<file path="src/rtl/muldiv_unit.sv">
// muldiv_unit: iterative multiply/divide engine with HI/LO registers for the
// EX stage. Multiply is 1-bit-per-cycle shift-add and divide is restoring.
// Both operate on operand magnitudes, with sign correction applied in FINISH.
//
// Optional build macro: MULDIV_EARLY_OUT_EN
//   When defined, a multiply ends early once the remaining multiplier bits
//   are all zero. The product is shifted into place in a single step.
//
// Ports:
//   clk, rst_n         clock (rising edge), async active-low reset
//   start, op          issue request (sampled in IDLE); 00 mult, 01 multu,
//                      10 div, 11 divu
//   rs_data, rt_data   multiplicand/dividend, multiplier/divisor
//   flush              abort in-flight operation; suppresses start in IDLE
//   hilo_read          mfhi/mflo in EX this cycle
//   we_hi, we_lo       mthi/mtlo write enables
//   wdata              mthi/mtlo data
//   busy               operation in flight
//   done               one-cycle pulse when HI/LO are updated
//   div_by_zero        one-cycle pulse with done when the divisor was zero
//   stall              combinational pipeline hold
//   hi, lo             HI/LO registers
module muldiv_unit #(
  parameter int unsigned DATA_W = 32
) (
  input  logic              clk,
  input  logic              rst_n,
  input  logic              start,
  input  logic [1:0]        op,
  input  logic [DATA_W-1:0] rs_data,
  input  logic [DATA_W-1:0] rt_data,
  input  logic              flush,
  input  logic              hilo_read,
  input  logic              we_hi,
  input  logic              we_lo,
  input  logic [DATA_W-1:0] wdata,
  output logic              busy,
  output logic              done,
  output logic              div_by_zero,
  output logic              stall,
  output logic [DATA_W-1:0] hi,
  output logic [DATA_W-1:0] lo
);

  localparam int unsigned CNT_W = $clog2(DATA_W + 1);

  typedef enum logic [1:0] {IDLE, RUN, FINISH} state_t;

  state_t              state;
  logic                div_q;     // latched op: 1 = divide
  logic                neg_res;   // product/quotient needs negation
  logic                neg_rem;   // remainder takes the dividend's sign
  logic                dbz_q;
  logic [DATA_W-1:0]   opb;       // multiplicand (mult) or divisor (div)
  logic [2*DATA_W-1:0] acc;       // product, or remainder:quotient
  logic [CNT_W-1:0]    cnt;
`ifdef MULDIV_EARLY_OUT_EN
  logic [DATA_W-1:0]   mq;        // multiplier bits not yet consumed
  logic [CNT_W-1:0]    shamt;
`endif

  logic                rs_neg, rt_neg;
  logic [DATA_W-1:0]   rs_mag, rt_mag;
  logic [DATA_W:0]     mul_sum, rem_sh, diff;
  logic [2*DATA_W-1:0] mul_next, div_next, prod_fix;
  logic [DATA_W-1:0]   quot_fix, rem_fix;

  assign stall = busy & (hilo_read | start | we_hi | we_lo);

  always_comb begin
    rs_neg = ~op[0] & rs_data[DATA_W-1];
    rt_neg = ~op[0] & rt_data[DATA_W-1];
    rs_mag = rs_neg ? -rs_data : rs_data;
    rt_mag = rt_neg ? -rt_data : rt_data;

    // Shift-add: the carry out of the upper-half add shifts into the MSB.
    mul_sum  = {1'b0, acc[2*DATA_W-1:DATA_W]} + {1'b0, opb};
    mul_next = acc[0] ? {mul_sum, acc[DATA_W-1:1]} : {1'b0, acc[2*DATA_W-1:1]};

    // Restoring divide: the shifted remainder needs DATA_W+1 bits before
    // the trial subtract, because it can reach 2*divisor-1.
    rem_sh   = acc[2*DATA_W-1:DATA_W-1];
    diff     = rem_sh - {1'b0, opb};
    div_next = diff[DATA_W] ? {rem_sh[DATA_W-1:0], acc[DATA_W-2:0], 1'b0}
                            : {diff[DATA_W-1:0],   acc[DATA_W-2:0], 1'b1};

    prod_fix = neg_res ? -acc : acc;
    quot_fix = neg_res ? -acc[DATA_W-1:0] : acc[DATA_W-1:0];
    rem_fix  = neg_rem ? -acc[2*DATA_W-1:DATA_W] : acc[2*DATA_W-1:DATA_W];
`ifdef MULDIV_EARLY_OUT_EN
    shamt    = CNT_W'(DATA_W) - cnt;
`endif
  end

  always_ff @(posedge clk or negedge rst_n) begin
    if (!rst_n) begin
      state       <= IDLE;
      div_q       <= 1'b0;
      neg_res     <= 1'b0;
      neg_rem     <= 1'b0;
      dbz_q       <= 1'b0;
      opb         <= '0;
      acc         <= '0;
      cnt         <= '0;
`ifdef MULDIV_EARLY_OUT_EN
      mq          <= '0;
`endif
      busy        <= 1'b0;
      done        <= 1'b0;
      div_by_zero <= 1'b0;
      hi          <= '0;
      lo          <= '0;
    end else begin
      done        <= 1'b0;
      div_by_zero <= 1'b0;
      case (state)
        IDLE: begin
          if (we_hi) hi <= wdata;
          if (we_lo) lo <= wdata;
          if (start && !flush) begin
            div_q   <= op[1];
            neg_res <= rs_neg ^ rt_neg;
            neg_rem <= rs_neg;
            cnt     <= '0;
            busy    <= 1'b1;
            if (op[1]) begin
              opb <= rt_mag;
              acc <= {{DATA_W{1'b0}}, rs_mag};
            end else begin
              opb <= rs_mag;
              acc <= {{DATA_W{1'b0}}, rt_mag};
            end
`ifdef MULDIV_EARLY_OUT_EN
            mq <= rt_mag;
`endif
            if (op[1] && rt_data == '0) begin
              dbz_q <= 1'b1;
              state <= FINISH;
            end else begin
              dbz_q <= 1'b0;
              state <= RUN;
            end
          end
        end
        RUN: begin
          if (flush) begin
            busy  <= 1'b0;
            state <= IDLE;
          end else begin
            cnt <= cnt + 1'b1;
`ifdef MULDIV_EARLY_OUT_EN
            if (!div_q && mq == '0) begin
              // All remaining iterations would only shift: apply them at once.
              acc   <= acc >> shamt;
              state <= FINISH;
            end else begin
              mq  <= mq >> 1;
              acc <= div_q ? div_next : mul_next;
              if (cnt == CNT_W'(DATA_W - 1)) state <= FINISH;
            end
`else
            acc <= div_q ? div_next : mul_next;
            if (cnt == CNT_W'(DATA_W - 1)) state <= FINISH;
`endif
          end
        end
        FINISH: begin
          busy  <= 1'b0;
          state <= IDLE;
          if (!flush) begin
            done        <= 1'b1;
            div_by_zero <= dbz_q;
            if (!dbz_q) begin
              if (div_q) begin
                hi <= rem_fix;
                lo <= quot_fix;
              end else begin
                hi <= prod_fix[2*DATA_W-1:DATA_W];
                lo <= prod_fix[DATA_W-1:0];
              end
            end
          end
        end
        default: state <= IDLE;
      endcase
    end
  end

endmodule
</file>
<file path="config.mk">
export PLATFORM = ihp-sg13g2
export DESIGN_NAME = muldiv_unit
export DESIGN_NICKNAME = d
export VERILOG_FILES = /design/src/rtl/muldiv_unit.sv
export SDC_FILE = /design/constraint.sdc
export NUM_CORES = 1
export LEC_CHECK = 0
export ABC_CLOCK_PERIOD_IN_PS = 4400
export CAP_MARGIN = 30
export CORE_MARGIN = 20
export CORE_UTILIZATION = 35
export CTS_CLUSTER_SIZE = 7
export DETAILED_ROUTE_END_ITERATION = 8
export DONT_BUFFER_PORTS = 1
export PLACE_DENSITY = 0.54
export SYNTH_ARGS = -nofsm -noshare
export SYNTH_HDL_FRONTEND = slang
export SYNTH_SLANG_ARGS = --single-unit
</file>
<file path="constraint.sdc">
create_clock -name clk -period 4.4 [get_ports clk]
set_clock_uncertainty 0.05 [all_clocks]
set_input_delay 0.88 -clock clk [delete_from_list [all_inputs] [get_ports clk]]
set_output_delay 0.88 -clock clk [all_outputs]
set_load 0.02 [all_outputs]
</file>
Yosys cells after proc, flatten, opt, wreduce, memory -nomap -nowiden
Index checks and enable logic that the tools add are counted.
{ "op_classes": {"eq_ne": 11, "n_addsub": 8, "bitwise_logic": 8, "n_reduce_logical": 14, "n_mux": 39} }
{ "op_table": {"columns": ["op", "n"], "rows": [
  ["$mux W32", 14],
  ["$mux W64", 6],
  ["$neg A32 Y32", 4],
  ["$pmux W32 S2", 2],
  ["$pmux W64 S2", 1],
  ["$neg A64 Y64", 1],
  ["$add A32 B32 Y33", 1],
  ["$sub A33 B32 Y33", 1],
  ["$logic_not A32 Y1", 1],
  ["$ne A2 B2 Y1 const B", 7],
  ["$mux W6", 2],
  ["$pmux W6 S2", 1],
  ["$mux W2", 4],
  ["$reduce_and A4 Y1", 2],
  ["$mux W1", 7],
  ["$add A6 B1 Y6 const B", 1],
  ["$eq A6 B5 Y1 const B", 1],
  ["$reduce_and A3 Y1", 2],
  ["$pmux W2 S2", 1],
  ["$reduce_and A2 Y1", 2],
  ["$reduce_bool A2 Y1", 2],
  ["$and A1 B1 Y1", 3],
  ["$ne A3 B3 Y1 const B", 1],
  ["$or A1 B1 Y1", 3],
  ["9 further kinds", 10]
]} }
{ "word_totals": {"input_bits": 105, "out_inout_bits": 68, "ff_bits": 175, "elab_cells": 93} }

Longest topological paths before layout
Gate-level depths: netlist of run 1.
{ "logic_depth": {"word_depth": 6, "ltp_mapped": 24} }

Worst setup path before layout of run 1
No wires, ideal clock.
{ "synth_timing": {"path_kind": "input to register", "start": "input port rs_data[0]", "end": "register opb[30]", "arrival_ns": 3.017, "path_stages": 18, "path_buffers": 4, "setup_slack_ns": 1.211, "required_time_ns": 4.228, "setup_ns": 0.122, "cell_sequence": "buf_4 or4_1 buf_1 nor4_2 nand3b_1 buf_2 nor4_2 nand4_1 buf_1 nor4_2 nand3_1 nor3_2 nand3b_1 nor3_1 nor2_1 xnor2_1 mux2_1 mux2_1"} }
{ "synth_via": {"elab_chain_len": 3} }
{ "synth_rtl": {"columns": ["item", "line_no", "text"], "rows": [
  ["start, declared", "30", "input logic [DATA_W-1:0] rs_data,"],
  ["$neg A32 Y32", "73", "rs_mag = rs_neg ? -rs_data : rs_data;"],
  ["$mux W32", "73", null],
  ["$mux W32", "126", "if (op[1]) begin"],
  ["end signal, assigned", "127", "opb <= rt_mag;"],
  ["end signal, assigned", "130", "opb <= rs_mag;"],
  ["end, declared", "54", "logic [DATA_W-1:0] opb;"]
]} }
Every way passes these cells.
A chain may end at the register's enable or synchronous reset.

Final worst setup path of run 1
{ "layout_timing": {"start": "register opb[6]", "end": "register acc[47]"} }
{ "layout_via": {"elab_chain_len": 5} }
{ "layout_rtl": {"columns": ["item", "line_no", "text"], "rows": [
  ["$sub A33 B32 Y33 or $add A32 B32 Y33 (tied branches)", "83, 77", null],
  ["$mux W64 (on tied branches)", "84, 78", null],
  ["$mux W64 (*)", "162", "acc <= div_q ? div_next : mul_next;"],
  ["$mux W64 (*)", "146", "if (flush) begin"],
  ["$pmux W64 S2 (*)", "116", "case (state)"],
  ["end signal, assigned", "128", "acc <= {{DATA_W{1'b0}}, rs_mag};"],
  ["end signal, assigned", "131", "acc <= {{DATA_W{1'b0}}, rt_mag};"],
  ["end signal, assigned", "162", null],
  ["end, declared", "55", "logic [2*DATA_W-1:0] acc;"]
]} }
Mark *: on every way between the ends. The rest lies on a longest branch, timed or not. The select of a mux whose other input is x is not followed.

==> results of run 1 <==
[per-layer routing]
layer | wire length [um] | vias to the layer above
Metal5 | 3 | -
Metal4 | 3794 | 2
Metal3 | 35230 | 526
Metal2 | 40180 | 7214
Metal1 | - | 7524
[kinds of logic after synthesis]
family          synth area share
buf+inv                  0.09533
xor+xnor                  0.1058
flops                     0.2991
mux                      0.05760
compound gates            0.1766
simple gates              0.2655
[state kept, by name, summed over array words and instances, names as in the netlist, 2 cells and up]
| signal | flops |
|---|---|
| acc | 64 |
| cnt | 6 |
| hi | 32 |
| lo | 32 |
| opb | 32 |
| state | 2 |
[power by group]
part	switching (mW)	internal, mW
Clock	0.679	1.62
Sequential	0.444	2.64
Combinational	1.66	1.04
Total	2.78	5.30
[placed cells by master (no fill, tap or decap), drive strengths merged]
master  netlist  final
nand3b       17     17
a221oi       61     61
buf         286    233
xor2         61     61
nand3        89     89
a21o         21     21
or3          10     10
a21oi       210    210
mux2         91     91
or2          24     24
nand2b       49     49
nand2       203    203
nor2        215    215
a22oi        38     38
nand4        30     30
inv          72     87
nor3         51     51
xnor2       148    148
and2         46     46
and3         14     14
o21ai       175    175
nor4         29     29
or4          34     34
dfrbpq      175    175
nor2b        40     40
and4          4      4
[worst paths after layout]
check,start,to,slack (ns),cells after the start
worst max register to register,opb[6],acc[47],0.83,18
worst min-delay path,opb[5],opb[5],0.23,2
min in group asynchronous,rst_n,lo[27],0.65,0
worst min register to register,opb[5],opb[5],0.23,2
worst max-delay path,opb[6],acc[47],0.83,18
max in group asynchronous,rst_n,acc[49],3.36,0
[critical path, stage by stage (launching register included)]
cell and delay [ns]:
dfrbpq_1 0.21, buf_1 0.20, nor2b_1 0.11, a21oi_1 0.11
nand3_1 0.15, a221oi_1 0.33, and4_1 0.27, nor3_2 0.07
nor3_1 0.15, nor3_1 0.10, o21ai_1 0.21, and2_1 0.17
a221oi_1 0.21, nor4_1 0.20, or4_1 0.24, buf_1 0.22
buf_1 0.22, or4_1 0.14, nand4_1 0.09
[area by class of cell]
class,count,area share
multi-input combinational,1660,0.5793
clock inverter,15,0.002725
sequential,175,0.2861
inverter,72,0.01308
clock buffer,49,0.07417
timing repair buffer,184,0.04462
==> impl_metrics.yaml, run 1 <==
placement:
  dp_cells: 2091
  portBuffers: 0
  place_ws_ns: 0.6691
  placed_cell_area_sq_um: 27660
  gp_congestion: 0.5477
  dp_hpwl_mm: 64.38
global_route:
  grt_use_metal4: 0.004624
  grtUsageTotal: 0.09488
  busiest_layer: "Metal2"
  grt_start_max_net_pins: 176
  grt-ovfl-total: 0
  grt_use_metal2: 0.2334
  antenna_found_initial: 0
  metal3_usage: 0.1503
  grt_pass1_wl_mm: 115.0
  grt_pass1_vias: 14752
sta:
  finalCriticalPeriod_ns: 3.565
  setup_tns_ns: 0
  finalMaxSlewViolations: 0
  rsz0062_at_grt: "no"
  slew_headroom: 0.7693
  finalCritPeriodShare: 0.8102
  finalHoldViolCount: 0
  timing.fmax_mhz: 280.5
  tightest_slew_ns: 0.5786
  setup_slack_ns: 0.8349
  drv_fanout: 1
  setup_viol: 0
  holdWs_ns: 0.2285
run_status:
  violations: "fanout limit"
  status: "finished with violations"
die:
  die_area_sq_um: 106400
  die_w_um: 326.2
  initial_core_util: 0.3540
  core_sq_um: 80970
  taps: 0
  die_y_um: 326.2
  rows: 75
  io_pins: 173
synthesis:
  syn_avg_cell_area_sq_um: 13.07
  synth-seq-cells: 175
  syn_nets: 2298
  yosys_warnings: 1
  synth-seq-area-share: 0.2991
  synth_top_area_share: 0.2991
  yosysMostFrequentCell: "buf_1"
  ys_top_cells_by_area: "dfrbpq_1 (30%), xnor2_1 (7.5%), a21oi_1 (6.6%), buf_1 (5.8%), mux2_1 (5.8%)"
  netlist_area_sq_um: 28670
  synth_area_leader_cell: "dfrbpq_1"
  ys.flop_type: "dfrbpq_1"
  synth_common_cells: "buf_1 (228), nor2_1 (214), a21oi_1 (209)"
  syn_inst: 2193
  yosysUniqueCellTypes: 34
power:
  leakagePower_nw: 3326
  ir_drop_v: 0.01796
  report.power.total_mw: 8.086
  power_density_nw_per_um2: 269.8
clocking:
  cts-root-buf: "buf_16"
  post_cts_resize_count: 0
  cts_tree: "built"
  clk_pin_slew_ns: 0.02
  cts_setup_buffers: 0
  ctsHoldBuffers: 0
  clock_sinks: 175
  clockBufferDepth: 3
  cts_made_buffers: 49
  clock_latency_ns: 0.30
  cts.htree.levels: 5
route:
  wl_mm: 79.22
  first_iter_violations: 1039
  antenna_left: 0
  vias_per_cell: 7.084
  drtPass1Iterations: 5
  wl_per_cell_um: 36.76
  vias: 15266
  drc_errors: 0
critical_path:
  cp.arrival_ns: 3.68
  cp_max_fo: 8
  start_kind: "register"
  worst_ep_required_time_ns: 4.51
  endpoint_kind: "register"
  crit_type: "register to register"
cells_and_area:
  drive_gt1_frac: 0.03155
  filler_cell_count: 5277
  utilization: 0.3701
  multi_input_area_sq_um: 17360
  ff_latch_area_sq_um: 8573
  final_cell_area_sq_um: 29970
  syn2layout_area_growth_pct: 4.538
  final_nets: 2247
  num_antenna_cells: 0
  final_cell_count_no_fill: 2155
job:
  maxCapViolCount: 0
hold_path:
  holdCritPathClass: "register to register"
Power figures use the tool's default switching activity.
==> run 2: changes to the inputs <==
--- a/config.mk
+++ b/config.mk
@@ -5,7 +5,7 @@
 export SDC_FILE = /design/constraint.sdc
 export NUM_CORES = 1
 export LEC_CHECK = 0
-export ABC_CLOCK_PERIOD_IN_PS = 4400
+export ABC_CLOCK_PERIOD_IN_PS = 3700
 export CAP_MARGIN = 30
 export CORE_MARGIN = 20
 export CORE_UTILIZATION = 35
==> constraint.sdc (replaced) <==
create_clock -name clk -period 3.7 [get_ports clk]
set_clock_uncertainty 0.05 [all_clocks]
set_input_delay 0.74 -clock clk [delete_from_list [all_inputs] [get_ports clk]]
set_output_delay 0.74 -clock clk [all_outputs]
set_load 0.02 [all_outputs]
==> impl_metrics.yaml, run 2 (synthesized netlist as in run 1, its figures left out) <==
route:
  antenna_left: 0
  wl_mm: 79.37
  drtPass1Iterations: 5
  wl_per_cell_um: 36.63
  drc_errors: 0
  first_iter_violations: 966
  dr_wl_metal4_mm: 4.211
  wl_metal2_mm: 39.83
  wl_metal3_mm: 35.32
  vias_per_cell: 7.172
  vias: 15541
power:
  leakagePower_nw: 3326
  p_sw_mw: 3.311
  power_density_nw_per_um2: 320.5
  power_frac_seq: 0.377
  switching_share: 0.3434
  pwr-share-clk: 0.284
  ir_drop_v: 0.006002
  combPwrFrac: 0.338
  power.internal_mw: 6.327
cells_and_area:
  top_register: "acc"
  layout_common_cells: "nor2_1 (214), a21oi_1 (209), nand2_1 (203), buf_1 (189)"
  final_cell_count_no_fill: 2167
  syn2layout_area_growth_pct: 4.950
  final_nets: 2259
  final_common_cell: "nor2_1"
  largest_reg_flops: 64
  drive_gt1_frac: 0.03415
  num_antenna_cells: 0
placement:
  dp_hpwl_mm: 64.30
  portBuffers: 0
  place_ws_ns: 0.2055
  dp_cells: 2101
  gp_congestion: 0.5635
sta:
  setup_slack_ns: 0.3344
  finalCritPeriodShare: 0.9096
  setup_tns_ns: 0
  setup_viol: 0
  finalHoldViolCount: 0
  drv_fanout: 1
  tightest_slew_ns: 0.4970
  finalCriticalPeriod_ns: 3.366
  timing.fmax_mhz: 297.1
  finalMaxSlewViolations: 0
  slew_headroom: 0.8018
  rsz0062_at_grt: "no"
clocking:
  cts_made_buffers: 49
  clock_sinks: 175
  ctsHoldBuffers: 0
  post_cts_resize_count: 0
  cts.htree.levels: 5
  clk_pin_slew_ns: 0.02
  cts-root-buf: "buf_16"
  clockBufferDepth: 3
  cts_tree: "built"
  clock_latency_ns: 0.30
  cts_setup_buffers: 0
job:
  maxCapViolCount: 0
die:
  io_pins: 173
  core_sq_um: 80970
  rows: 75
  taps: 0
  die_y_um: 326.2
  die_w_um: 326.2
  initial_core_util: 0.3540
  die_area_sq_um: 106400
critical_path:
  cp.arrival_ns: 3.47
  startpoint: "acc[38]"
  crit_type: "register to register"
  r2r_start: "acc[38]"
  endpoint_kind: "register"
  cp_max_fo: 8
  start_kind: "register"
  worst_ep_required_time_ns: 3.80
hold_path:
  worstHoldStart: "opb[21]"
  holdCritPathClass: "register to register"
global_route:
  grt_pass1_wl_mm: 115.6
  grt-ovfl-total: 0
  antenna_found_initial: 0
  grt_pass1_vias: 14978
  grtUsageTotal: 0.09585
  grt_start_max_net_pins: 176
run_status:
  violations: "fanout limit"
  status: "finished with violations"
-- run 2: changes by cell type in the layout (fill, tap and decap cells not counted), sizes merged --
cell  previous run  this run
buf            233       245
-- run 2: power groups by stage --
stage                     combinational, mW  sequential (mW)  clock (mW)
after floorplan                        2.79             3.29           0
after global placement                 3.16             3.66           0
after detailed placement               3.20             3.66           0
after CTS                              3.22             3.65        2.75
after global routing                   3.60             3.70        2.84
final                                  3.26             3.64        2.74
-- run 2: area by class of cell --
cell class                 instances  area [sq um]
clock inverter                    15         81.65
timing repair buffer             196          1455
clock buffer                      49          2223
sequential                       175          8573
fill                            5242         50880
multi-input combinational       1660         17360
inverter                          72         391.9
-- run 2: worst paths after layout --
path | endpoint | depth (start not counted) | slack (ns)
max | acc[33] | 18 | 0.33
min | opb[21] | 2 | 0.26
max reg2reg | acc[33] | 18 | 0.33
min reg2reg | opb[21] | 2 | 0.26
max in group asynchronous | acc[16] | 0 | 2.97
min in group asynchronous | hi[23] | 0 | 0.52
-- run 2: stage by stage --
stage	total power, mW	area, sq um	hold WS (ns)	util
after floorplan	6.077	28670	0.2150	-
final	9.642	30080	0.2615	0.3716
after CTS	9.617	30070	0.2562	0.3714
after global routing	10.14	30080	0.2740	0.3716
after global placement	6.818	27760	0.2375	0.3429
after detailed placement	6.866	27760	0.2527	0.3429
-- run 2: metal layers --
| layer | share of wire | global-route usage |
|---|---|---|
| Metal2 | 0.50 | 0.2352 |
| Metal3 | 0.45 | 0.1523 |
| Metal4 | 0.053 | 0.004704 |
| Metal5 | 0.000063 | 0 |
-- run 2: worst max-delay path: stages (launching register included) --
cell and delay (ns):
dfrbpq_1 0.23, nand2b_1 0.17, a21oi_1 0.11, nand3_1 0.18
a221oi_1 0.36, and4_1 0.27, nor3_2 0.07, nor3_1 0.18
nor3_1 0.11, o21ai_1 0.22, and2_1 0.17, a221oi_1 0.10
buf_2 0.11, nor4_1 0.15, or4_1 0.21, buf_8 0.13
buf_1 0.15, or4_1 0.13, nand4_1 0.11
==> run 3: changes to the inputs <==
--- a/config.mk
+++ b/config.mk
@@ -5,6 +5,7 @@
 export SDC_FILE = /design/constraint.sdc
 export NUM_CORES = 1
 export LEC_CHECK = 0
+export ABC_AREA = 1
 export ABC_CLOCK_PERIOD_IN_PS = 3700
 export CAP_MARGIN = 30
 export CORE_MARGIN = 20
==> impl_metrics.yaml, run 3 <==
placement:
  dp_hpwl_mm: 63.13
  place_ws_ns: -0.3388
  portBuffers: 0
  gp_congestion: 0.5682
synthesis:
  syn_inst: 2271
  yosys_warnings: 1
  yosysUniqueCellTypes: 29
  netlist_area_sq_um: 26230
  ys.flop_type: "dfrbpq_1"
  syn_avg_cell_area_sq_um: 11.55
  synth_common_cells: "nand2_1 (411), inv_1 (290), a21oi_1 (254)"
  ys_top_cells_by_area: "dfrbpq_1 (33%), nand2_1 (11%), a21oi_1 (8.8%), o21ai_1 (7.2%), inv_1 (6.0%)"
  synth_compound_area_frac: 0.2185
  synth-seq-cells: 175
  yosysMostFrequentCell: "nand2_1"
  synth_simple_gate_area_frac: 0.2876
  synth-seq-area-share: 0.3269
  syn_nets: 2376
  synth_xor_area_frac: 0.05203
  synth_top_area_share: 0.3269
  synth_comb_area_leader: "simple AND/OR/NAND/NOR gates"
  synthMuxAreaShare: 0.002768
  synth_area_leader_cell: "dfrbpq_1"
sta:
  setup_viol: 9
  finalCritPeriodShare: 1.023
  setup_slack_ns: -0.08662
  finalCriticalPeriod_ns: 3.787
  drv_fanout: 1
  rsz0062_at_grt: "yes"
  finalMaxSlewViolations: 0
  holdWs_ns: 0.2340
  timing.fmax_mhz: 264.1
  slew_headroom: 0.7117
  finalHoldViolCount: 0
  tightest_slew_ns: 0.7228
critical_path:
  r2r_start: "acc[1]"
  rr_worst_depth: 47
  worst_ep_required_time_ns: 3.93
  r2r_slack_ns: -0.09
  cp.arrival_ns: 4.01
  cpMaxStageDelayCell: "dfrbpq_2"
  r2r_end: "lo[9]"
  start_kind: "register"
  cp_max_fo: 2
  slowest_delay_ns: 0.19
  startpoint: "acc[1]"
  crit_type: "register to register"
  endpoint_kind: "register"
  crit_top_cell: "buf_1"
route:
  wl_per_cell_um: 31.54
  vias: 16128
  wl_mm: 79.54
  drc_errors: 0
  first_iter_violations: 1008
  drtPass1Iterations: 5
  vias_per_cell: 6.395
  antenna_left: 0
clocking:
  clock_latency_ns: 0.41
  cts_made_buffers: 49
  cts.htree.levels: 5
  clockBufferDepth: 3
  clk_pin_slew_ns: 0.03
  cts_tree: "built"
  ctsHoldBuffers: 0
  clock_sinks: 175
  cts-root-buf: "buf_8"
global_route:
  grt_start_max_net_pins: 176
  grt_pass1_vias: 15382
  grtUsageTotal: 0.1026
  metal3_usage: 0.1772
  grt_use_metal2: 0.2366
  busiest_layer: "Metal2"
  antenna_found_initial: 1
  grt_use_metal4: 0.001431
  grt_pass1_wl_mm: 114.3
  grt-ovfl-total: 0
cells_and_area:
  filler_cell_count: 4842
  syn2layout_area_growth_pct: 13.77
  largest_reg_flops: 64
  top_register: "acc"
  final_nets: 2614
  layout_common_cells: "nand2_1 (378), buf_1 (331), inv_1 (275), a21oi_1 (235), o21ai_1 (209)"
  final_common_cell: "nand2_1"
  num_antenna_cells: 0
  drive_gt1_frac: 0.09754
die:
  rows: 71
  initial_core_util: 0.3578
  io_pins: 173
  taps: 0
  core_sq_um: 73300
  die_w_um: 313.7
  die_area_sq_um: 98430
  die_y_um: 313.7
run_status:
  status: "finished with violations"
  violations: "fanout limit, setup timing"
power:
  power_density_nw_per_um2: 319.5
  leakagePower_nw: 2826
  ir_drop_v: 0.01129
hold_path:
  holdPathEnd: "cnt[3]"
  worstHoldStart: "cnt[3]"
  holdCritPathClass: "register to register"
  hold_depth: 2
job:
  maxCapViolCount: 0
## run 3: how the worst max path moves through the flow
stage                    to  depth (start not counted)  slack, ns
global placement    acc[31]                         49      -0.32
CTS                  hi[20]                         43       0.01
detailed placement  acc[31]                         46      -0.34
finish                lo[9]                         47      -0.09
global route         hi[20]                         44      -0.37
floorplan           acc[31]                         46       0.03
## run 3: per-layer routing
layer	vias up	wire, um
Metal4	6	4036
Metal5	-	155
Metal2	7508	37640
Metal1	8040	-
Metal3	574	37710
## run 3: layout make-up
class,instances,area (sq um),share of cell area
inverter,296,1727,0.05789
multi-input combinational,1621,15090,0.5057
timing repair buffer,366,2856,0.09571
sequential,175,8580,0.2876
clock buffer,49,1504,0.05041
clock inverter,15,81.65,0.002736
## run 3: cell families (layout without fill, tap and decap cells)
| group | after synthesis | after routing |
|---|---|---|
| DFF | 175 | 175 |
| xor gates and xnor gates | 94 | 94 |
| and+or+nand+nor | 922 | 922 |
| muxes | 4 | 4 |
| AOI/OAI and AO/OA | 601 | 601 |
| buffers and inverters | 475 | 726 |
## run 3: critical path: cells and delay by family (launching register included)
family	cells	cell delay, ns
buffers and inverters	38	2.68
AOI/OAI and AO/OA	2	0.15
and+or+nand+nor	7	0.63
DFF	1	0.19
## run 3: repair_timing
action	CTS	global route
gates cloned	0	0
pin swaps	5	99
setup endpoints to repair	6	76
setup buffers	48	72
gates resized for setup	1	166
## run 3: power by group
group	internal (mW)	switching [mW]	total, mW
combinational	1.39	2.34	3.73
clock	1.30	0.693	1.99
sequential	3.26	0.550	3.81
## run 3: stage by stage
stage          area [sq um]  power (mW)  setup TNS, ns  cells    util
2_1_floorplan         26230       6.161              0   2271       -
3_3_place_gp          26840       7.221         -2.527   2347  0.3661
3_5_place_dp          26840       7.261         -3.442   2347  0.3661
4_1_cts               28770       9.265              0   2459  0.3925
5_1_grt               29840       10.11         -7.057   2522  0.4071
6_report              29840       9.534        -0.4662   2522  0.4071
